Note: the PDK is modified. The flow below ran on IHP SG13G2 with a modified .lib file, in which the cells' delays, pin capacitances and power were randomly rescaled. The results are therefore not those of the original IHP SG13G2. The other PDK files (.lef, .gds, wire RC) are unchanged.

**src/rtl/fx_fp_pkg.sv**
```systemverilog
// rtl/fx_fp_pkg.sv - shared fp32 field layout, status bit indices and stage types
package fx_fp_pkg;

    // fp32 field layout
    localparam int FP_W        = 32;
    localparam int FP_FRAC_W   = 23;
    localparam int FP_EXP_W    = 8;
    localparam int FP_MANT_W   = FP_FRAC_W + 1;
    localparam int FP_FRAC_LSB = 0;
    localparam int FP_EXP_LSB  = FP_FRAC_W;
    localparam int FP_SIGN_BIT = FP_W - 1;
    localparam int FP_BIAS     = 127;

    // all-ones exponent marks Inf/NaN
    localparam logic [FP_EXP_W-1:0] FP_EXP_SPECIAL = '1;

    // status vector bit positions, common to both conversion directions
    localparam int ST_W       = 4;
    localparam int ST_INVALID = 3;
    localparam int ST_INF     = 2;
    localparam int ST_OVF     = 1;
    localparam int ST_INEXACT = 0;

    // signed shift-amount width; covers every exponent for any sane FRAC_BITS
    localparam int SH_W = 10;

    typedef enum logic [1:0] {
        CLS_ZERO = 2'd0,
        CLS_NUM  = 2'd1,
        CLS_INF  = 2'd2,
        CLS_NAN  = 2'd3
    } fp_class_e;

    // unpacked operand as held in the first pipeline stage
    typedef struct packed {
        logic                 sign;
        logic [FP_EXP_W-1:0]  exp;
        logic [FP_MANT_W-1:0] mant;
        fp_class_e            cls;
        logic                 inexact;
    } s1_payload_t;

endpackage

```
**src/rtl/fx_round_shift.sv**
```systemverilog
// rtl/fx_round_shift.sv - signed-amount barrel shift with round-to-nearest-even
module fx_round_shift
    import fx_fp_pkg::*;
#(
    parameter int OUT_W = 32
) (
    input  logic [FP_MANT_W-1:0]   mant,
    input  logic signed [SH_W-1:0] sh,
    output logic [OUT_W:0]         mag,
    output logic                   inexact,
    output logic                   ovf
);

    localparam int MAG_W = OUT_W + 1;
    // largest left shift that keeps the mantissa inside OUT_W bits
    localparam logic signed [SH_W-1:0] LSH_MAX = SH_W'(OUT_W - FP_MANT_W);
    // right shifts from here on leave neither kept bits nor a guard bit
    localparam logic [SH_W-1:0] RSH_ZERO = SH_W'(FP_MANT_W + 1);

    logic [MAG_W-1:0]       mant_ext;
    logic [SH_W-1:0]        rsh;
    logic [2*FP_MANT_W-1:0] wide;
    logic [FP_MANT_W-1:0]   kept;
    logic                   guard;
    logic                   sticky;
    logic                   round_up;

    // positive amounts shift left and flag overflow; negative amounts shift right and round RNE
    always_comb begin
        mant_ext = MAG_W'(mant);
        rsh      = SH_W'(-sh);
        wide     = '0;
        kept     = '0;
        guard    = 1'b0;
        sticky   = 1'b0;
        round_up = 1'b0;
        mag      = '0;
        inexact  = 1'b0;
        ovf      = 1'b0;
        if (!sh[SH_W-1]) begin
            if (sh > LSH_MAX) begin
                ovf = 1'b1;
            end else begin
                mag = mant_ext << sh;
            end
        end else if (rsh >= RSH_ZERO) begin
            inexact = |mant;
        end else begin
            // lower half of the wide word collects the discarded bits
            wide     = {mant, {FP_MANT_W{1'b0}}} >> rsh;
            kept     = wide[2*FP_MANT_W-1:FP_MANT_W];
            guard    = wide[FP_MANT_W-1];
            sticky   = |wide[FP_MANT_W-2:0];
            inexact  = guard | sticky;
            round_up = guard & (sticky | kept[0]);
            // the extra magnitude bit absorbs a rounding carry-out
            mag      = MAG_W'(kept) + MAG_W'(round_up);
        end
    end

endmodule

```
**src/rtl/fp_to_fixed_pipe.sv**
```systemverilog
// rtl/fp_to_fixed_pipe.sv - 3-stage fp32 to signed fixed-point converter with valid/ready
module fp_to_fixed_pipe
    import fx_fp_pkg::*;
#(
    parameter int OUT_W     = 32,
    parameter int FRAC_BITS = 16
) (
    input  logic             clk,
    input  logic             reset_n,
    input  logic             in_valid,
    output logic             in_ready,
    input  logic [FP_W-1:0]  a,
    output logic             out_valid,
    input  logic             out_ready,
    output logic [OUT_W-1:0] z,
    output logic [ST_W-1:0]  status
);

    // shift that turns the integer mantissa into an LSB-aligned fixed-point magnitude
    localparam logic signed [SH_W-1:0] SH_OFS = SH_W'(FRAC_BITS - FP_FRAC_W - FP_BIAS);

    localparam logic [OUT_W:0]   POS_LIMIT = {2'b00, {(OUT_W-1){1'b1}}};
    localparam logic [OUT_W:0]   NEG_LIMIT = {2'b01, {(OUT_W-1){1'b0}}};
    localparam logic [OUT_W-1:0] Z_MAX_POS = {1'b0, {(OUT_W-1){1'b1}}};
    localparam logic [OUT_W-1:0] Z_MIN_NEG = {1'b1, {(OUT_W-1){1'b0}}};

    logic adv;

    // stage 1: unpacked operand
    logic        s1_valid_q, s1_valid_d;
    s1_payload_t s1_q, s1_d;

    // stage 2: aligned and rounded magnitude
    logic          s2_valid_q, s2_valid_d;
    logic          s2_sign_q, s2_sign_d;
    fp_class_e     s2_cls_q, s2_cls_d;
    logic [OUT_W:0] s2_mag_q, s2_mag_d;
    logic          s2_inexact_q, s2_inexact_d;
    logic          s2_ovf_q, s2_ovf_d;

    // stage 3: output register
    logic             out_valid_q, out_valid_d;
    logic [OUT_W-1:0] z_q, z_d;
    logic [ST_W-1:0]  status_q, status_d;

    // shifter interface
    logic signed [SH_W-1:0] s2_sh;
    logic [OUT_W:0]         rs_mag;
    logic                   rs_inexact;
    logic                   rs_ovf;

    logic [FP_EXP_W-1:0]  in_exp;
    logic [FP_FRAC_W-1:0] in_frac;

    // one enable for the whole pipe: move whenever the output slot is free or draining
    assign adv       = !out_valid_q || out_ready;
    assign in_ready  = adv;
    assign out_valid = out_valid_q;
    assign z         = z_q;
    assign status    = status_q;

    assign in_exp  = a[FP_EXP_LSB +: FP_EXP_W];
    assign in_frac = a[FP_FRAC_LSB +: FP_FRAC_W];

    // stage 1: split fields and classify zero/denormal, Inf, NaN, finite
    always_comb begin
        s1_valid_d = s1_valid_q;
        s1_d       = s1_q;
        if (adv) begin
            s1_valid_d   = in_valid;
            s1_d.sign    = a[FP_SIGN_BIT];
            s1_d.exp     = in_exp;
            s1_d.mant    = {1'b1, in_frac};
            s1_d.inexact = 1'b0;
            if (in_exp == '0) begin
                // denormals flush to zero; only a nonzero fraction loses value
                s1_d.cls     = CLS_ZERO;
                s1_d.inexact = |in_frac;
            end else if (in_exp == FP_EXP_SPECIAL) begin
                s1_d.cls = (|in_frac) ? CLS_NAN : CLS_INF;
            end else begin
                s1_d.cls = CLS_NUM;
            end
        end
    end

    assign s2_sh = $signed({{(SH_W-FP_EXP_W){1'b0}}, s1_q.exp}) + SH_OFS;

    fx_round_shift #(
        .OUT_W (OUT_W)
    ) u_round_shift (
        .mant    (s1_q.mant),
        .sh      (s2_sh),
        .mag     (rs_mag),
        .inexact (rs_inexact),
        .ovf     (rs_ovf)
    );

    // stage 2: take the shifter result for finite operands, pass classes through
    always_comb begin
        s2_valid_d   = s2_valid_q;
        s2_sign_d    = s2_sign_q;
        s2_cls_d     = s2_cls_q;
        s2_mag_d     = s2_mag_q;
        s2_inexact_d = s2_inexact_q;
        s2_ovf_d     = s2_ovf_q;
        if (adv) begin
            s2_valid_d = s1_valid_q;
            s2_sign_d  = s1_q.sign;
            s2_cls_d   = s1_q.cls;
            if (s1_q.cls == CLS_NUM) begin
                s2_mag_d     = rs_mag;
                s2_inexact_d = rs_inexact;
                s2_ovf_d     = rs_ovf;
            end else begin
                s2_mag_d     = '0;
                s2_inexact_d = s1_q.inexact;
                s2_ovf_d     = 1'b0;
            end
        end
    end

    // stage 3: apply sign, saturate against the asymmetric two's-complement range, set flags
    always_comb begin
        out_valid_d = out_valid_q;
        z_d         = z_q;
        status_d    = status_q;
        if (adv) begin
            out_valid_d = s2_valid_q;
            z_d         = '0;
            status_d    = '0;
            case (s2_cls_q)
                CLS_NAN: begin
                    z_d                 = Z_MAX_POS;
                    status_d[ST_INVALID] = 1'b1;
                end
                CLS_INF: begin
                    z_d             = s2_sign_q ? Z_MIN_NEG : Z_MAX_POS;
                    status_d[ST_INF] = 1'b1;
                end
                CLS_ZERO: begin
                    status_d[ST_INEXACT] = s2_inexact_q;
                end
                default: begin
                    if (s2_ovf_q ||
                        (!s2_sign_q && (s2_mag_q > POS_LIMIT)) ||
                        ( s2_sign_q && (s2_mag_q > NEG_LIMIT))) begin
                        z_d             = s2_sign_q ? Z_MIN_NEG : Z_MAX_POS;
                        status_d[ST_OVF] = 1'b1;
                    end else begin
                        z_d                  = s2_sign_q ? OUT_W'(-s2_mag_q) : s2_mag_q[OUT_W-1:0];
                        status_d[ST_INEXACT] = s2_inexact_q;
                    end
                end
            endcase
        end
    end

    // pipeline registers; reset discards everything in flight
    always_ff @(posedge clk or negedge reset_n) begin
        if (!reset_n) begin
            s1_valid_q   <= 1'b0;
            s1_q         <= '0;
            s2_valid_q   <= 1'b0;
            s2_sign_q    <= 1'b0;
            s2_cls_q     <= CLS_ZERO;
            s2_mag_q     <= '0;
            s2_inexact_q <= 1'b0;
            s2_ovf_q     <= 1'b0;
            out_valid_q  <= 1'b0;
            z_q          <= '0;
            status_q     <= '0;
        end else begin
            s1_valid_q   <= s1_valid_d;
            s1_q         <= s1_d;
            s2_valid_q   <= s2_valid_d;
            s2_sign_q    <= s2_sign_d;
            s2_cls_q     <= s2_cls_d;
            s2_mag_q     <= s2_mag_d;
            s2_inexact_q <= s2_inexact_d;
            s2_ovf_q     <= s2_ovf_d;
            out_valid_q  <= out_valid_d;
            z_q          <= z_d;
            status_q     <= status_d;
        end
    end

endmodule

```
**config.mk**
```make
export PLATFORM = ihp-sg13g2
export DESIGN_NAME = fp_to_fixed_pipe
export DESIGN_NICKNAME = d
export VERILOG_FILES = /design/src/rtl/fx_fp_pkg.sv /design/src/rtl/fx_round_shift.sv /design/src/rtl/fp_to_fixed_pipe.sv
export SDC_FILE = /design/constraint.sdc
export NUM_CORES = 1
export LEC_CHECK = 0
export BUFFER_PORTS_ARGS = -buffer_cell sg13g2_buf_2
export CORE_ASPECT_RATIO = 1.4
export CORE_MARGIN = 17
export CORE_UTILIZATION = 30
export CTS_BUF_LIST = sg13g2_buf_16
export DETAILED_ROUTE_END_ITERATION = 10
export LIB_FILES = /design/modified/sg13g2_stdcell_typ_1p20V_25C.lib
export PLACE_DENSITY = 0.42
export RECOVER_POWER = 100
export SYNTH_ARGS = -nofsm -noshare
export SYNTH_HDL_FRONTEND = slang
export SYNTH_SLANG_ARGS = --single-unit
```
**constraint.sdc**
```tcl
create_clock -name clk -period 3.6 [get_ports clk]
set_input_delay 0.72 -clock clk [delete_from_list [all_inputs] [get_ports clk]]
set_output_delay 0.72 -clock clk [all_outputs]
set_load 0.03 [all_outputs]
```
**ihp-sg13g2_excerpts/config.mk**
```make
# From ihp-sg13g2/config.mk (excerpt)
# The design's config.mk overrides what is set with ?=.
export DONT_USE_CELLS += \
sg13g2_lgcp_1 \
sg13g2_sighold \
sg13g2_slgcp_1 \
sg13g2_dfrbp_2
export IO_PLACER_V ?= Metal2
export IO_PLACER_H ?= Metal3
export CORE_MARGIN ?= 17.5
export PLACE_DENSITY ?= 0.65
export MIN_ROUTING_LAYER    ?= Metal2
export MAX_ROUTING_LAYER    ?= Metal5
```
**ihp-sg13g2_excerpts/tech.lef**
```lef
# From ihp-sg13g2/lef/sg13g2_tech.lef (excerpt)
LAYER Metal2
  TYPE ROUTING ;
  DIRECTION VERTICAL ;
  PITCH 0.48 ;
  WIDTH 0.20 ;
END Metal2
LAYER Metal3
  TYPE ROUTING ;
  DIRECTION HORIZONTAL ;
  PITCH 0.42 ;
  WIDTH 0.20 ;
END Metal3
LAYER Metal4
  TYPE ROUTING ;
  DIRECTION VERTICAL ;
  PITCH 0.48 ;
  WIDTH 0.20 ;
END Metal4
LAYER Metal5
  TYPE ROUTING ;
  DIRECTION HORIZONTAL ;
  PITCH 0.42 ;
  WIDTH 0.20 ;
END Metal5
# From ihp-sg13g2/lef/sg13g2_stdcell.lef (excerpt)
SITE CoreSite
  CLASS CORE ;
  SIZE 0.48 BY 3.78 ;
END CoreSite
```
**ihp-sg13g2_excerpts/setRC.tcl**
```tcl
# From ihp-sg13g2/setRC.tcl (excerpt)
# kohm/um and pF/um, for estimates until the routed wires are extracted.
set_layer_rc -layer Metal2 -resistance 2.53519E-03 -capacitance 1.69121E-04
set_layer_rc -layer Metal3 -resistance 1.54329E-03 -capacitance 1.82832E-04
set_layer_rc -layer Metal4 -resistance 6.31424E-04 -capacitance 1.66454E-04
set_layer_rc -layer Metal5 -resistance 6.84051E-04 -capacitance 8.57431E-05
set_wire_rc -signal -resistance 2.07259E-03 -capacitance 1.73072E-04
set_wire_rc -clock -resistance 2.48603E-03 -capacitance 1.44812E-04
```
**ihp-sg13g2_excerpts/modified/cells.lib**
```liberty
/* modified .lib (not the original values) */
/* An excerpt, not the whole library; the values are the modified ones that the flow read. It holds,
   for a selection of cell families, the type with the most instances after synthesis (run 1). Some
   cells of the worst setup path after layout (run 1) are included. Delay tables are given for some
   arcs of that path, cut to the rows and columns near its slews and loads. Where several tables fit
   an arc's edges, the slowest sets its delay; tables that set no delay on this path are left out.
   Further tables are examples, with their first few index points only. Everything else is left out.
   */
/* /design/modified/sg13g2_stdcell_typ_1p20V_25C.lib (modified) */
library (sg13g2_stdcell_typ_1p20V_25C) {
  delay_model : table_lookup;
  capacitive_load_unit (1,pf);
  leakage_power_unit : "1pW";
  time_unit : "1ns";
  voltage_unit : "1V";
  nom_voltage : 1.2;
  power_lut_template (POWER_7x7ds1) {
    variable_1 : input_transition_time;
    variable_2 : total_output_net_capacitance;
  }
  lu_table_template (TIMING_DELAY_7x7ds1) {
    variable_1 : input_net_transition;
    variable_2 : total_output_net_capacitance;
  }
  power_lut_template (passive_POWER_7x1ds1) {
    variable_1 : input_transition_time;
  }
  cell (sg13g2_a21o_1) {
    area : 12.7008;
    pin (X) {
      direction : "output";
      function : "((A1*A2)+B1)";
      timing () {
        related_pin : "A2";
        timing_sense : positive_unate;
        timing_type : combinational;
        when : "!B1";
        cell_fall (TIMING_DELAY_7x7ds1) {
          index_1 ("0.0186, 0.0966, 0.174");
          index_2 ("0.001, 0.0234");
          values ( \
            "0.066365, 0.108922", \
            "0.0869906, 0.129982", \
            "0.101345, 0.145244" \
          );
        }
      }
    }
    pin (A1) {
      direction : "input";
      capacitance : 0.00315239;
    }
    pin (A2) {
      direction : "input";
      capacitance : 0.00325651;
    }
    pin (B1) {
      direction : "input";
      capacitance : 0.00305269;
    }
  }
  cell (sg13g2_a22oi_1) {
    area : 10.8486;
    cell_leakage_power : 123.59;
    pin (Y) {
      direction : "output";
      function : "!((A1*A2)+(B1*B2))";
    }
    pin (A1) {
      direction : "input";
      capacitance : 0.00360019;
    }
    pin (A2) {
      direction : "input";
      capacitance : 0.003591;
    }
    pin (B1) {
      direction : "input";
      capacitance : 0.00352393;
    }
    pin (B2) {
      direction : "input";
      capacitance : 0.00349785;
    }
  }
  cell (sg13g2_and2_1) {
    area : 9.072;
    cell_leakage_power : 82.566;
    pin (X) {
      direction : "output";
      function : "(A*B)";
    }
    pin (A) {
      direction : "input";
      capacitance : 0.0021866;
    }
    pin (B) {
      direction : "input";
      capacitance : 0.00218106;
    }
  }
  cell (sg13g2_and3_1) {
    area : 12.7008;
    pin (X) {
      direction : "output";
      function : "(A*B*C)";
      timing () {
        related_pin : "B";
        timing_sense : positive_unate;
        timing_type : combinational;
        cell_rise (TIMING_DELAY_7x7ds1) {
          index_1 ("0.0186, 0.0966, 0.174");
          index_2 ("0.039, 0.0648");
          values ( \
            "0.218677, 0.290269", \
            "0.250111, 0.321909", \
            "0.27465, 0.346648" \
          );
        }
      }
    }
    pin (A) {
      direction : "input";
      capacitance : 0.00218072;
    }
    pin (B) {
      direction : "input";
      capacitance : 0.00216239;
    }
    pin (C) {
      direction : "input";
      capacitance : 0.00216933;
    }
  }
  cell (sg13g2_buf_1) {
    area : 7.2576;
    cell_leakage_power : 63.9839;
    pin (X) {
      direction : "output";
      function : "A";
      timing () {
        related_pin : "A";
        timing_sense : positive_unate;
        timing_type : combinational;
        cell_rise (TIMING_DELAY_7x7ds1) {
          index_1 ("0.174, 0.3294");
          index_2 ("0.0234, 0.039, 0.0648");
          values ( \
            "0.179318, 0.22506, 0.300593", \
            "0.212839, 0.258495, 0.333687" \
          );
        }
      }
    }
    pin (A) {
      direction : "input";
      capacitance : 0.00185598;
    }
  }
  cell (sg13g2_dfrbpq_1) {
    area : 48.9888;
    cell_leakage_power : 576.883;
    pin (Q) {
      direction : "output";
      function : "IQ";
      timing () {
        related_pin : "CLK";
        timing_sense : non_unate;
        timing_type : rising_edge;
        cell_fall (TIMING_DELAY_7x7ds1) {
          index_1 ("0.0186, 0.0966, 0.174");
          index_2 ("0.001, 0.0234");
          values ( \
            "0.143485, 0.19448", \
            "0.178461, 0.229573", \
            "0.201975, 0.25306" \
          );
        }
      }
    }
    pin (CLK) {
      direction : "input";
      capacitance : 0.00224344;
      internal_power () {
        rise_power (passive_POWER_7x1ds1) {
          index_1 ("0.0186, 0.0966");
          values ( \
            "0.0112677, 0.0108737" \
          );
        }
      }
    }
    pin (D) {
      direction : "input";
      capacitance : 0.00114989;
    }
    pin (RESET_B) {
      direction : "input";
      capacitance : 0.00412019;
    }
    ff (IQ,IQN) {
      clear : "RESET_B'";
      clocked_on : "CLK";
      next_state : "D";
    }
  }
  cell (sg13g2_inv_1) {
    area : 5.4432;
    cell_leakage_power : 49.1425;
    pin (Y) {
      direction : "output";
      function : "!(A)";
      timing () {
        related_pin : "A";
        timing_sense : negative_unate;
        timing_type : combinational;
        cell_rise (TIMING_DELAY_7x7ds1) {
          index_1 ("0.0186, 0.0966");
          index_2 ("0.001, 0.0234, 0.039");
          values ( \
            "0.01748, 0.0721624, 0.108916", \
            "0.0338584, 0.108272, 0.146491" \
          );
        }
      }
    }
    pin (A) {
      direction : "input";
      capacitance : 0.00326889;
    }
  }
  cell (sg13g2_mux2_1) {
    area : 18.144;
    cell_leakage_power : 157.657;
    pin (X) {
      direction : "output";
      function : "(!S*A0)+(S*A1)";
      timing () {
        related_pin : "S";
        timing_sense : negative_unate;
        timing_type : combinational;
        when : "(A0 * !A1)";
        cell_fall (TIMING_DELAY_7x7ds1) {
          index_1 ("0.174, 0.3294, 0.6408");
          index_2 ("0.001, 0.0234");
          values ( \
            "0.129488, 0.173633", \
            "0.149934, 0.194141", \
            "0.179839, 0.224063" \
          );
        }
      }
      internal_power () {
        related_pin : "S";
        rise_power (POWER_7x7ds1) {
          index_1 ("0.0186, 0.0966");
          index_2 ("0.001, 0.0234, 0.039");
          values ( \
            "0.00989368, 0.0103085, 0.0103385", \
            "0.00979412, 0.0101879, 0.0102516" \
          );
        }
      }
    }
    pin (A0) {
      direction : "input";
      capacitance : 0.00225225;
    }
    pin (A1) {
      direction : "input";
      capacitance : 0.00233653;
    }
    pin (S) {
      direction : "input";
      capacitance : 0.00409075;
    }
  }
  cell (sg13g2_nand2_1) {
    area : 7.2576;
    cell_leakage_power : 52.8096;
    pin (Y) {
      direction : "output";
      function : "!(A*B)";
    }
    pin (A) {
      direction : "input";
      capacitance : 0.00331882;
    }
    pin (B) {
      direction : "input";
      capacitance : 0.00342484;
    }
  }
  cell (sg13g2_nand4_1) {
    area : 10.8864;
    pin (Y) {
      direction : "output";
      function : "!(A*B*C*D)";
      timing () {
        related_pin : "B";
        timing_sense : negative_unate;
        timing_type : combinational;
        cell_fall (TIMING_DELAY_7x7ds1) {
          index_1 ("0.0966, 0.174, 0.3294");
          index_2 ("0.001, 0.0234");
          values ( \
            "0.0932203, 0.269976", \
            "0.110915, 0.299131", \
            "0.136481, 0.352155" \
          );
        }
      }
    }
    pin (A) {
      direction : "input";
      capacitance : 0.00330168;
    }
    pin (B) {
      direction : "input";
      capacitance : 0.00346189;
    }
    pin (C) {
      direction : "input";
      capacitance : 0.00348343;
    }
    pin (D) {
      direction : "input";
      capacitance : 0.00344924;
    }
  }
  cell (sg13g2_nor2_1) {
    area : 7.2576;
    cell_leakage_power : 45.6079;
    pin (Y) {
      direction : "output";
      function : "!(A+B)";
    }
    pin (A) {
      direction : "input";
      capacitance : 0.00258458;
    }
    pin (B) {
      direction : "input";
      capacitance : 0.0024812;
    }
  }
  cell (sg13g2_nor4_1) {
    area : 10.8864;
    pin (Y) {
      direction : "output";
      function : "!(A+B+C+D)";
      timing () {
        related_pin : "A";
        timing_sense : negative_unate;
        timing_type : combinational;
        cell_rise (TIMING_DELAY_7x7ds1) {
          index_1 ("0.0186, 0.0966");
          index_2 ("0.001, 0.0234, 0.039");
          values ( \
            "0.100807, 0.332864, 0.492394", \
            "0.12281, 0.355546, 0.515479" \
          );
        }
      }
    }
    pin (A) {
      direction : "input";
      capacitance : 0.00253874;
    }
    pin (B) {
      direction : "input";
      capacitance : 0.00255255;
    }
    pin (C) {
      direction : "input";
      capacitance : 0.00252648;
    }
    pin (D) {
      direction : "input";
      capacitance : 0.0024077;
    }
  }
  cell (sg13g2_o21ai_1) {
    area : 9.072;
    cell_leakage_power : 70.9184;
    pin (Y) {
      direction : "output";
      function : "!((A1+A2)*B1)";
      timing () {
        related_pin : "A1";
        timing_sense : negative_unate;
        timing_type : combinational;
        cell_rise (TIMING_DELAY_7x7ds1) {
          index_1 ("0.0186, 0.0966, 0.174");
          index_2 ("0.001, 0.0234, 0.039");
          values ( \
            "0.0574837, 0.192319, 0.284646", \
            "0.0819995, 0.220188, 0.312758", \
            "0.0979402, 0.244038, 0.336947" \
          );
        }
      }
      internal_power () {
        related_pin : "B1";
        rise_power (POWER_7x7ds1) {
          index_1 ("0.0186, 0.0966, 0.174");
          index_2 ("0.001, 0.0234, 0.039");
          values ( \
            "0.00231303, 0.00301445, 0.00300404", \
            "0.00210356, 0.00269209, 0.00274531", \
            "0.00230607, 0.00249452, 0.00268075" \
          );
        }
      }
    }
    pin (A1) {
      direction : "input";
      capacitance : 0.00269724;
    }
    pin (A2) {
      direction : "input";
      capacitance : 0.00267248;
    }
    pin (B1) {
      direction : "input";
      capacitance : 0.0025677;
    }
  }
  cell (sg13g2_or2_1) {
    area : 9.072;
    cell_leakage_power : 129.831;
    pin (X) {
      direction : "output";
      function : "(A+B)";
      timing () {
        related_pin : "A";
        timing_sense : positive_unate;
        timing_type : combinational;
        cell_rise (TIMING_DELAY_7x7ds1) {
          index_1 ("0.0186, 0.0966");
          index_2 ("0.001, 0.0234");
          values ( \
            "0.0332564, 0.0721812", \
            "0.0551829, 0.0944165" \
          );
        }
      }
    }
    pin (A) {
      direction : "input";
      capacitance : 0.00204906;
    }
    pin (B) {
      direction : "input";
      capacitance : 0.00190661;
    }
  }
  cell (sg13g2_xnor2_1) {
    area : 14.5152;
    cell_leakage_power : 171.395;
    pin (Y) {
      direction : "output";
      function : "!(A^B)";
      timing () {
        related_pin : "B";
        timing_sense : non_unate;
        timing_type : combinational;
        cell_rise (TIMING_DELAY_7x7ds1) {
          index_1 ("0.174, 0.3294, 0.6408");
          index_2 ("0.0234, 0.039");
          values ( \
            "0.182863, 0.249499", \
            "0.226664, 0.29945", \
            "0.293801, 0.382741" \
          );
        }
      }
    }
    pin (A) {
      direction : "input";
      capacitance : 0.00505961;
    }
    pin (B) {
      direction : "input";
      capacitance : 0.00457948;
    }
  }
}
```
The following results are with the modified .lib, not the original.
; ---- The excerpt's cells in the synthesized netlist (run 1)
[synth_cell_usage]
columns = cell_type, n, total_area_um2
row1 = buf_1, 133, 965.3
row2 = o21ai_1, 127, 1152.1
row3 = dfrbpq_1, 112, 5486.7
row4 = nor2_1, 112, 812.9
row5 = mux2_1, 108, 1959.6
row6 = nand2_1, 101, 733.0
row7 = a22oi_1, 87, 943.8
row8 = inv_1, 45, 244.9
row9 = and2_1, 34, 308.4
row10 = a21o_1, 28, 355.6
row11 = nor4_1, 25, 272.2
row12 = xnor2_1, 19, 275.8
row13 = nand4_1, 17, 185.1
row14 = or2_1, 14, 127.0
row15 = and3_1, 4, 50.8
row16 = other types (18), 371, 4282.0
row17 = all cells, 1337, 18155.2

; ---- Worst setup path after layout (run 1), arc by arc
; Loads are pin plus wire capacitance. Wire resistance can move a delay away from a plain table lookup.
[layout_launch]
path_kind = reg2reg
launch_clk_at_ns = 0.2160
[layout_path_arcs]
columns = cell_type, arc, edges, wire_delay_in_ns, input_slew_ns, load_cap_pF, arc_delay_ns, out_arrival_ns
row1 = dfrbpq_1, CLK -> Q, rise -> fall, 0.0000, 0.0280, 0.0185, 0.1873, 0.4034
row2 = nor4_1, A -> Y, fall -> rise, 0.0003, 0.0601, 0.0184, 0.2933, 0.6970
row3 = xnor2_1, B -> Y, rise -> rise, 0.0006, 0.3089, 0.0238, 0.2223, 0.9198
row4 = buf_1, A -> X, rise -> rise, 0.0007, 0.1858, 0.0452, 0.2448, 1.1654
row5 = buf_1, A -> X, rise -> rise, 0.0017, 0.1990, 0.0377, 0.2264, 1.3935
row6 = and3_1, B -> X, rise -> rise, 0.0004, 0.1674, 0.0417, 0.2797, 1.6735
row7 = and3_1, C -> X, rise -> rise, 0.0008, 0.1785, 0.0049, 0.1673, 1.8416
row8 = a21oi_1, A2 -> Y, rise -> fall, 0.0000, 0.0448, 0.0099, 0.0608, 1.9025
row9 = a221oi_1, C1 -> Y, fall -> rise, 0.0001, 0.0586, 0.0230, 0.1593, 2.0619
row10 = nand4_1, B -> Y, rise -> fall, 0.0004, 0.2259, 0.0213, 0.2981, 2.3605
row11 = nor4_1, C -> Y, fall -> rise, 0.0004, 0.2652, 0.0104, 0.2394, 2.6003
row12 = mux2_1, S -> X, rise -> fall, 0.0001, 0.2129, 0.0058, 0.1440, 2.7445
row13 = a21o_1, A2 -> X, fall -> fall, 0.0001, 0.0285, 0.0026, 0.0720, 2.8165
[layout_capture]
arrival_ns = 2.8166
required_time_ns = 3.7110
path_slack_ns = 0.8945

The following results are with the modified .lib, not the original.
==> results.md, run 1 <==
- The total routing resource utilization after global routing is a little under a tenth.
- STA puts the critical path data arrival time at approximately 2.8 ns.
- The via count normalized by instance count is 7.465.
- The pre-CTS setup slack is roughly 1.0 ns.
- VDD sags by at most ~4000 µV.
- Once the clock tree was built, the resizer swapped 0 gates to a different size.
- For this run, the number of Yosys warnings is 1.
- In the finished design, the share of the clock period the worst path needs comes to approximately 75%.
- Adding up every negative setup slack in the final design gives 0 ns.
- For this run, the register share of the synthesized area comes to just over 30%.
- The area overhead of the layout relative to synthesis is 5.346%.
- Setup repair after global routing left no endpoint under its margin.
- The per-instance average area after synthesis is 13.58 µm².
- In this run, post-CTS hold repair placed 0 buffers.
- The global-route congestion overflow total is 0.
- The area fraction of the dominant cell type after synthesis is 30.22%.
- The deepest level of the CTS H-tree is 4.
- STA classifies the critical path endpoint as a register.
- The flow inserted 0 tap cells.
- The region available for standard cell placement spans a little under 0.06 mm².
- The final reports fail on fanout limit.
- The global-route wire length before repair is between 70000 and 80000 µm.
- Among cell families on the critical path, the largest total delay comes from simple AND/OR/NAND/NOR gates.
- The internal power is ~3.9 mW.
- The register share of total power is between 30% and 40%.
- The violation count after the first detailed-routing iteration is 993.
- The reported max-cap violation count is 0.
- The net count of the finished layout is roughly 1.4k.
- The total nets after synthesis is roughly 1.4k.
- The startpoint class of the critical path is a register.
- Across the whole layout, storage elements account for approximately 0.0055 mm².
- Clock-pin slew was measured on the worst setup and hold paths at approximately 0.030 ns.
- The setup slack after layout is 0.8945 ns.
- The run finished, with violations left.
- Sorting the synthesized cells by area gives the leading types as sg13g2_dfrbpq_1, sg13g2_mux2_1, sg13g2_o21ai_1.
- Of all nets on the critical path, the largest fanout is 8.
- The signal on the critical path passes through nor4_1 > xnor2_1 > buf_1 > buf_1 > and3_1 > and3_1 > a21oi_1 > a221oi_1 > nand4_1 > nor4_1 > mux2_1 > a21o_1.
- The detailed-route wire length is approximately 54000 µm.
- The first TritonRoute pass finished after 5 iterations.
- The max-fanout violation count is 1.
- For the worst-skew pair, the clock arrives at the later sink with an insertion delay of 0.22 ns.
- For this design, the sink count on the clock tree is about 110.
- Of the total power, combinational logic draws approximately half.
- The starting density of the core is around 30%.
- On the final layout, the worst hold slack is ~0.25 ns.
- The number of buffer cells added on primary ports is 73.
- The reg-to-reg critical path startpoint is s1_q[30]$_DFFE_PN0P_.
- Leaving out fill and tap cells, the most frequent cell in the layout is sg13g2_buf_1.
- Once the clock tree was built, the setup fixing pass inserted 0 buffers.
- The total of flip-flops plus latches after synthesis is between 100 and 150.
- The wire-length estimate of the detail-placed layout is ~46000 µm.
- Detailed routing inserted a total of around 10k vias.
- Pin placement for this block handled 74 I/O pins.
- The worst slew margin relative to its limit is around three quarters.
- In the layout the commonest cells are sg13g2_buf_1, sg13g2_o21ai_1, sg13g2_nor2_1, sg13g2_dfrbpq_1, sg13g2_mux2_1.
- The total DRC errors in the routed layout is 0.
- The slowest cell on the critical path is sg13g2_nand4_1.
- Along the worst hold path, the cell count comes to 2.
- For this run, the top clock speed supported by timing is roughly 370 MHz.
- The library cell used as clock root buffer is sg13g2_buf_16.
- The CTS buffer count is 17.
- The routed length per instance is a little under 40 µm.
- By startpoint and endpoint, the worst setup path is classified as reg2reg.
- The largest net degree at the start of global routing is 17.
- The net switching power of the design is 2.449 mW.
- On the final layout, the worst clock skew is around 0.0044 ns.
- The hold violation count in the final report is 0.
- In this run the most critical hold path is launched from z[9]$_DFFE_PN0P_.
- Counting along the longest clock path gives a buffer depth of 2.
- The TritonCTS clock tree is done.
- The ratio of cells with drive above 1 in the final layout is roughly 3.8%.
- The cell leakage power is around 2400 nW.
- Power comes to 6.324 mW.
- 0 antenna diodes ended up in the layout.
- The count of final max-slew check failures was 0.
- The mapped netlist covers around 0.018 mm².
- Power spread over the standard cell area amounts to approximately 330 mW/mm².
- The required time at the endpoint of the critical path is about 3.7 ns.
- The delay contributed by the slowest stage of the critical path is 0.30 ns.
- Summed over all instances, the cell type with the most area after synthesis is sg13g2_dfrbpq_1.
- In this run switching power makes up 38.72% of total power.
- The number of distinct library cells after synthesis is 33.
- Setup violations remaining at the end of the flow were counted as 0.
- Synthesis produced around 1.3k cells.
- The global placement routability congestion is 0.5013.
- The die is 325.1 µm tall.
- The clock period minus final worst setup slack is about 2.7 ns.
- The min-delay analysis places its worst path in the category reg2reg.
- Counting the fill cells in the layout gives 4079.
- The critical path contains buffers and inverters numbering 2 combined.
- The number of cells on the worst reg-to-reg path is 12.
- The number of antenna violations at the first check in global routing was 0.
- The transition time of the tightest slew-check pin is around 0.64 ns.
- The floorplan has 76 rows.
- The worst min-delay path endpoint is z[9]$_DFFE_PN0P_.
- The die boundary width is about 240 µm.
- The setup check on the worst reg-to-reg path leaves a slack of around 0.89 ns.
- The post-detailed-route count of antenna-violating nets is 0.
- The multi-input logic area is roughly 0.011 mm².
- In this run, the clock network consumes roughly 14% of the power.
- The number of global-route vias before repair is 10.15k.
- In this run the critical register-to-register path is captured at s2_mag_q[22]$_DFFE_PN0P_.
- The area enclosed by the die boundary is approximately 0.08 mm².
[how the worst max path moves through the flow]
| stage | endpoint | cells past startpoint | start | slack, ns |
|---|---|---|---|---|
| 6_report | s2_mag_q[22]$_DFFE_PN0P_ | 12 | s1_q[30]$_DFFE_PN0P_ | 0.89 |
| 3_3_place_gp | s2_mag_q[20]$_DFFE_PN0P_ | 13 | s1_q[28]$_DFFE_PN0P_ | 1.06 |
| 3_5_place_dp | s2_mag_q[22]$_DFFE_PN0P_ | 12 | s1_q[29]$_DFFE_PN0P_ | 1.05 |
| 5_1_grt | s2_mag_q[22]$_DFFE_PN0P_ | 12 | s1_q[33]$_DFFE_PN0P_ | 0.70 |
| 2_1_floorplan | in_ready | 5 | out_ready | 1.53 |
| 4_1_cts | s2_mag_q[22]$_DFFE_PN0P_ | 13 | s1_q[28]$_DFFE_PN0P_ | 1.04 |
[state kept, by name, summed over array words and instances, names as in the netlist]
register and cells:
s2_valid_q 1, s1_valid_q 1, status 4, z 32, s2_ovf_q 1, s2_mag_q 32, out_valid 1, s1_q 36
s2_inexact_q 1, s2_sign_q 1, s2_cls_q 2
[Yosys cell counts]
library cell	instances
sg13g2_buf_1	133
sg13g2_o21ai_1	127
sg13g2_dfrbpq_1	112
sg13g2_nor2_1	112
sg13g2_mux2_1	108
sg13g2_nand2_1	101
sg13g2_a22oi_1	87
sg13g2_a21oi_1	84
sg13g2_nand3_1	69
sg13g2_inv_1	45
sg13g2_a221oi_1	43
sg13g2_nor2b_1	40
sg13g2_and2_1	34
sg13g2_buf_2	30
sg13g2_a21o_1	28
sg13g2_nand2b_1	28
sg13g2_nor3_1	26
sg13g2_nor4_1	25
sg13g2_xnor2_1	19
sg13g2_nand4_1	17
sg13g2_mux4_1	15
sg13g2_or2_1	14
sg13g2_buf_4	6
sg13g2_nand3b_1	5
sg13g2_xor2_1	5
sg13g2_and3_1	4
sg13g2_buf_8	4
sg13g2_nor4_2	4
sg13g2_or4_1	4
sg13g2_and4_1	3
sg13g2_or3_1	3
sg13g2_nor2b_2	1
sg13g2_nor3_2	1
[logic make-up (layout without fill, tap and decap cells)]
logic type / count (synthesis) / after routing / synth area share (%)
compound gates: 369 / 369 / 21.14
xor+xnor: 24 / 24 / 1.919
buf+inv: 218 / 282 / 9.164
flops: 112 / 112 / 30.22
simple gates: 491 / 491 / 23.62
mux: 123 / 123 / 13.94
[power groups by stage]
stage | Sequential (mW) | Clock [mW] | Combinational [mW]
6_report | 2.36 | 0.871 | 3.09
5_1_grt | 2.40 | 0.941 | 3.37
4_1_cts | 2.37 | 0.897 | 3.11
3_5_place_dp | 2.39 | 0 | 3.10
3_3_place_gp | 2.38 | 0 | 3.12
2_1_floorplan | 2.45 | 0 | 2.12
[metal layers]
layer | global-route usage, % | wire length [µm] | vias up
Metal1 | - | - | 4996
Metal2 | 24.60 | 29100 | 5013
Metal3 | 11.80 | 20280 | 446
Metal4 | 1.027 | 5008 | 4
Metal5 | 0 | 11 | -
[worst register-to-register path: stages, from the launching register on]
cell	delay (ns)
sg13g2_dfrbpq_1	0.19
sg13g2_nor4_1	0.29
sg13g2_xnor2_1	0.22
sg13g2_buf_1	0.25
sg13g2_buf_1	0.23
sg13g2_and3_1	0.28
sg13g2_and3_1	0.17
sg13g2_a21oi_1	0.06
sg13g2_a221oi_1	0.16
sg13g2_nand4_1	0.30
sg13g2_nor4_1	0.24
sg13g2_mux2_1	0.14
sg13g2_a21o_1	0.07
[layout make-up]
type	count	share of cell area, %
Clock buffer	17	4.031
Sequential cell	112	28.68
Multi-Input combinational cell	1007	57.34
Timing Repair Buffer	220	8.669
Inverter	45	1.280
[through the flow]
step	instance area (µm²)	instances	util [%]
after detailed placement	18470	1384	31.01
final	19130	1401	32.11
after global placement	18470	1384	31.01
after floorplan	18160	1337	-
after CTS	19240	1401	32.30
after global routing	19130	1401	32.11
Power figures use the tool's default switching activity.
==> run 2, diff against run 1 <==
--- a/config.mk
+++ b/config.mk
@@ -12,7 +12,7 @@
 export CTS_BUF_LIST = sg13g2_buf_16
 export DETAILED_ROUTE_END_ITERATION = 10
 export LIB_FILES = /design/modified/sg13g2_stdcell_typ_1p20V_25C.lib
-export PLACE_DENSITY = 0.42
+export PLACE_DENSITY = 0.44
 export RECOVER_POWER = 100
 export SYNTH_ARGS = -nofsm -noshare
 export SYNTH_HDL_FRONTEND = slang
==> constraint.sdc (replaced) <==
create_clock -name clk -period 2.25 [get_ports clk]
set_input_delay 0.45 -clock clk [delete_from_list [all_inputs] [get_ports clk]]
set_output_delay 0.45 -clock clk [all_outputs]
set_load 0.03 [all_outputs]
The following results are with the modified .lib, not the original.
==> run 2 against run 1 <==
Critical path depth rose by 2. Flip-flop and latch count did not move. Worst setup slack worse by 0.74 ns. The flow still finishes with violations (fanout limit). Register-to-register slack lost 0.74 ns. Hold slack lost 0.0014 ns. Global-route usage is essentially flat.
==> results.md, run 2 (same netlist as run 1, synthesis figures left out) <==
- The reported max-cap violation count came to 0 (unchanged).
- The clock slew at the register clock pins of the worst setup and hold paths came to 0.03 ns (about the same).
- The number of global-route vias before repair is 10.69k (+5.3%).
- The type of element capturing the critical path is a register.
- The clock period minus final worst setup slack came to 2.097 ns (-0.6084 ns).
- The path type of the worst setup path is reg2reg.
- The routed length per instance was 36.13 µm (-7.0%).
- The global-route wire length before repair is 79620 µm (+0.82%).
- The transition time of the tightest slew-check pin was 0.4938 ns (-0.1421 ns).
- The number of buffer cells added on primary ports is 73 (unchanged).
- The global-route congestion overflow total came to 0 (unchanged).
- The max-fanout violation count is 1 (unchanged).
- The register with the most flip-flops in the final layout is s1_q.
- The timing-limited maximum frequency was 476.9 MHz (+29%).
- The net count of the finished layout came to 1523 (+5.8%).
- The worst path arrival time is 2.20 ns (-0.62 ns).
- The top-level port count is 74 (unchanged).
- The deepest level of the CTS H-tree is 4 (unchanged).
- The via count normalized by instance count was 7.246 (-2.9%).
- The violation count after the first detailed-routing iteration is 884 (-11%).
- The number of antenna violations at the first check in global routing is 0 (unchanged).
- The total of hold buffers inserted after clock tree synthesis is 0 (unchanged).
- The number of cell rows is 76 (unchanged).
- The cell area after placement came to 0.01906 mm² (+3.2%).
- The run finished, with violations left.
- The worst slew margin relative to its limit is 80.31% (+5.7 points).
- The number of buffers on the longest clock path was 2 (unchanged).
- The total via count in the routed design came to 10.76k (+2.9%).
- The worst setup slack for register-to-register paths is 0.15 ns (-0.74 ns).
- The global placement routability congestion is 0.5151 (+2.8%).
- The largest fanout on the critical path came to 8 (unchanged).
- The number of well-tap cells placed was 0 (unchanged).
- The post-route cell area is 0.01986 mm² (+3.8%).
- The number of antenna diodes is 0 (unchanged).
- The clock latency on the worst-skew pair is 0.22 ns (about the same).
- The startpoint class of the critical path is a register.
- The part of the cycle the worst path needs is 93.20% (+18 points).
- The count of final max-slew check failures is 0 (unchanged).
- The CTS buffer count was 17 (unchanged).
- The first-pass iteration count of the detailed router came to 5 (unchanged).
- The delay contributed by the slowest stage of the critical path is 0.20 ns (-0.10 ns).
- The core footprint came to 0.05957 mm² (unchanged).
- The setup violation total in the final timing report is 0 (unchanged).
- The area overhead of the layout relative to synthesis is 9.353%.
- The TritonCTS clock tree is done.
- Setup repair after global routing left no endpoint under its margin.
- In the layout the commonest cells are sg13g2_buf_1, sg13g2_o21ai_1, sg13g2_dfrbpq_1, sg13g2_nor2_1, sg13g2_mux2_1.
- The detailed-route wire length is 53650 µm (-1.4%).
- The post-DP HPWL is 45490 µm (-0.57%).
- The power per cell area came to 517.4 mW/mm² (+57%).
- The type of the worst min-delay path is reg2reg.
- Walking the worst path, the cells encountered are or4_1 > o21ai_1 > buf_1 > buf_1 > a22oi_1 > a22oi_1 > nand3_1 > a22oi_1 > nand3_1 > buf_2 > buf_1 > nor4_1 > xnor2_1 > o21ai_1.
- The hold violation count in the final report is 0 (unchanged).
- The slowest cell on the critical path is sg13g2_dfrbpq_1.
- The flip-flop count of the largest register, all copies and words added is 36 (unchanged).
- The total number of clock tree sinks was 112 (unchanged).
- The starting density of the core is 30.48% (unchanged).
- The required time at the endpoint of the critical path is 2.35 ns (-1.36 ns).
- The die boundary width is 241.9 µm (unchanged).
- The total DRC errors in the routed layout is 0 (unchanged).
- The sum of negative setup slack is 0 ns (unchanged).
- The number of fill cells is 4068 (-0.27%).
- The library cell used most frequently in the layout, excluding fill and tap cells, is sg13g2_buf_1.
- The final reports fail on fanout limit.
- The worst supply voltage drop on vdd is 7784 µV (+89%).
- The total routing resource utilization after global routing is 8.989% (-0.028 points).
- The cell leakage power is 2349 nW (-1.8%).
- The library cell used as clock root buffer is sg13g2_buf_16.
- The overall die height is 325.1 µm (unchanged).
- The post-detailed-route count of antenna-violating nets was 0 (unchanged).
- The area enclosed by the die boundary is 0.07865 mm² (unchanged).
- The largest net degree at the start of global routing is 17 (unchanged).
- The clock skew after layout came to 0.004047 ns (-0.0003029 ns).
- The ratio of cells with drive above 1 in the final layout is 5.724% (+1.9 points).
-- run 2: changes by cell type in the layout (fill, tap and decap cells not counted), sizes merged --
cell	before	now
buf	237	321
-- run 2: final cells by class --
class	count	area (µm²)	area share, %
clock buffer	17	771.1	3.883
sequential	112	5489	27.64
timing repair buffer	304	2335	11.76
multi-input combinational	1007	11020	55.48
inverter	45	244.9	1.234
-- run 2: repair_timing --
item | 4_1_cts | 5_1_grt
endpoints found under the setup margin | 0 | 14
gates resized for setup | 0 | 14
setup buffers | 0 | 8
-- run 2: per-layer routing --
layer	vias to the layer above	routed length [µm]	GRT usage [%]
Metal5	-	32	0
Metal4	6	5045	1.424
Metal3	459	19990	11.92
Metal2	5120	28580	23.93
Metal1	5175	-	-
-- run 2: power by group --
| part | switching [mW] | internal, mW | total (mW) |
|---|---|---|---|
| registers | 0.286 | 3.49 | 3.78 |
| logic | 3.16 | 1.95 | 5.11 |
| clock network | 0.501 | 0.882 | 1.39 |
| total | 3.95 | 6.32 | 10.3 |
-- run 2: critical path: cells and delay by family (launching register included) --
| family | cells | cell delay (ns) |
|---|---|---|
| simple gates | 4 | 0.58 |
| flops | 1 | 0.20 |
| xor+xnor | 1 | 0.10 |
| buf+inv | 4 | 0.50 |
| compound gates | 5 | 0.60 |
-- run 2: per-stage QoR --
step	power, mW	std cells	util, %	hold slack (ns)	worst slack [ns]
CTS	10.34	1477	33.29	0.2556	0.1066
finish	10.27	1485	33.33	0.2504	0.1529
floorplan	7.311	1337	-	0.2363	0.3652
detailed placement	8.915	1460	31.99	0.2472	0.1227
global route	10.95	1485	33.33	0.2581	0.002762
global placement	8.936	1460	31.99	0.2455	0.1532
-- run 2: path summary, 6_finish.rpt --
path                                       from                       end  depth (start not counted)
setup / recovery           s1_q[31]$_DFFE_PN0P_  s2_mag_q[18]$_DFFE_PN0P_                         14
hold / removal                 z[9]$_DFFE_PN0P_          z[9]$_DFFE_PN0P_                          2
setup reg to reg           s1_q[31]$_DFFE_PN0P_  s2_mag_q[18]$_DFFE_PN0P_                         14
hold reg to reg                z[9]$_DFFE_PN0P_          z[9]$_DFFE_PN0P_                          2
max in group asynchronous               reset_n         z[24]$_DFFE_PN0P_                          4
min in group asynchronous               reset_n      s1_q[24]$_DFFE_PN0P_                          1
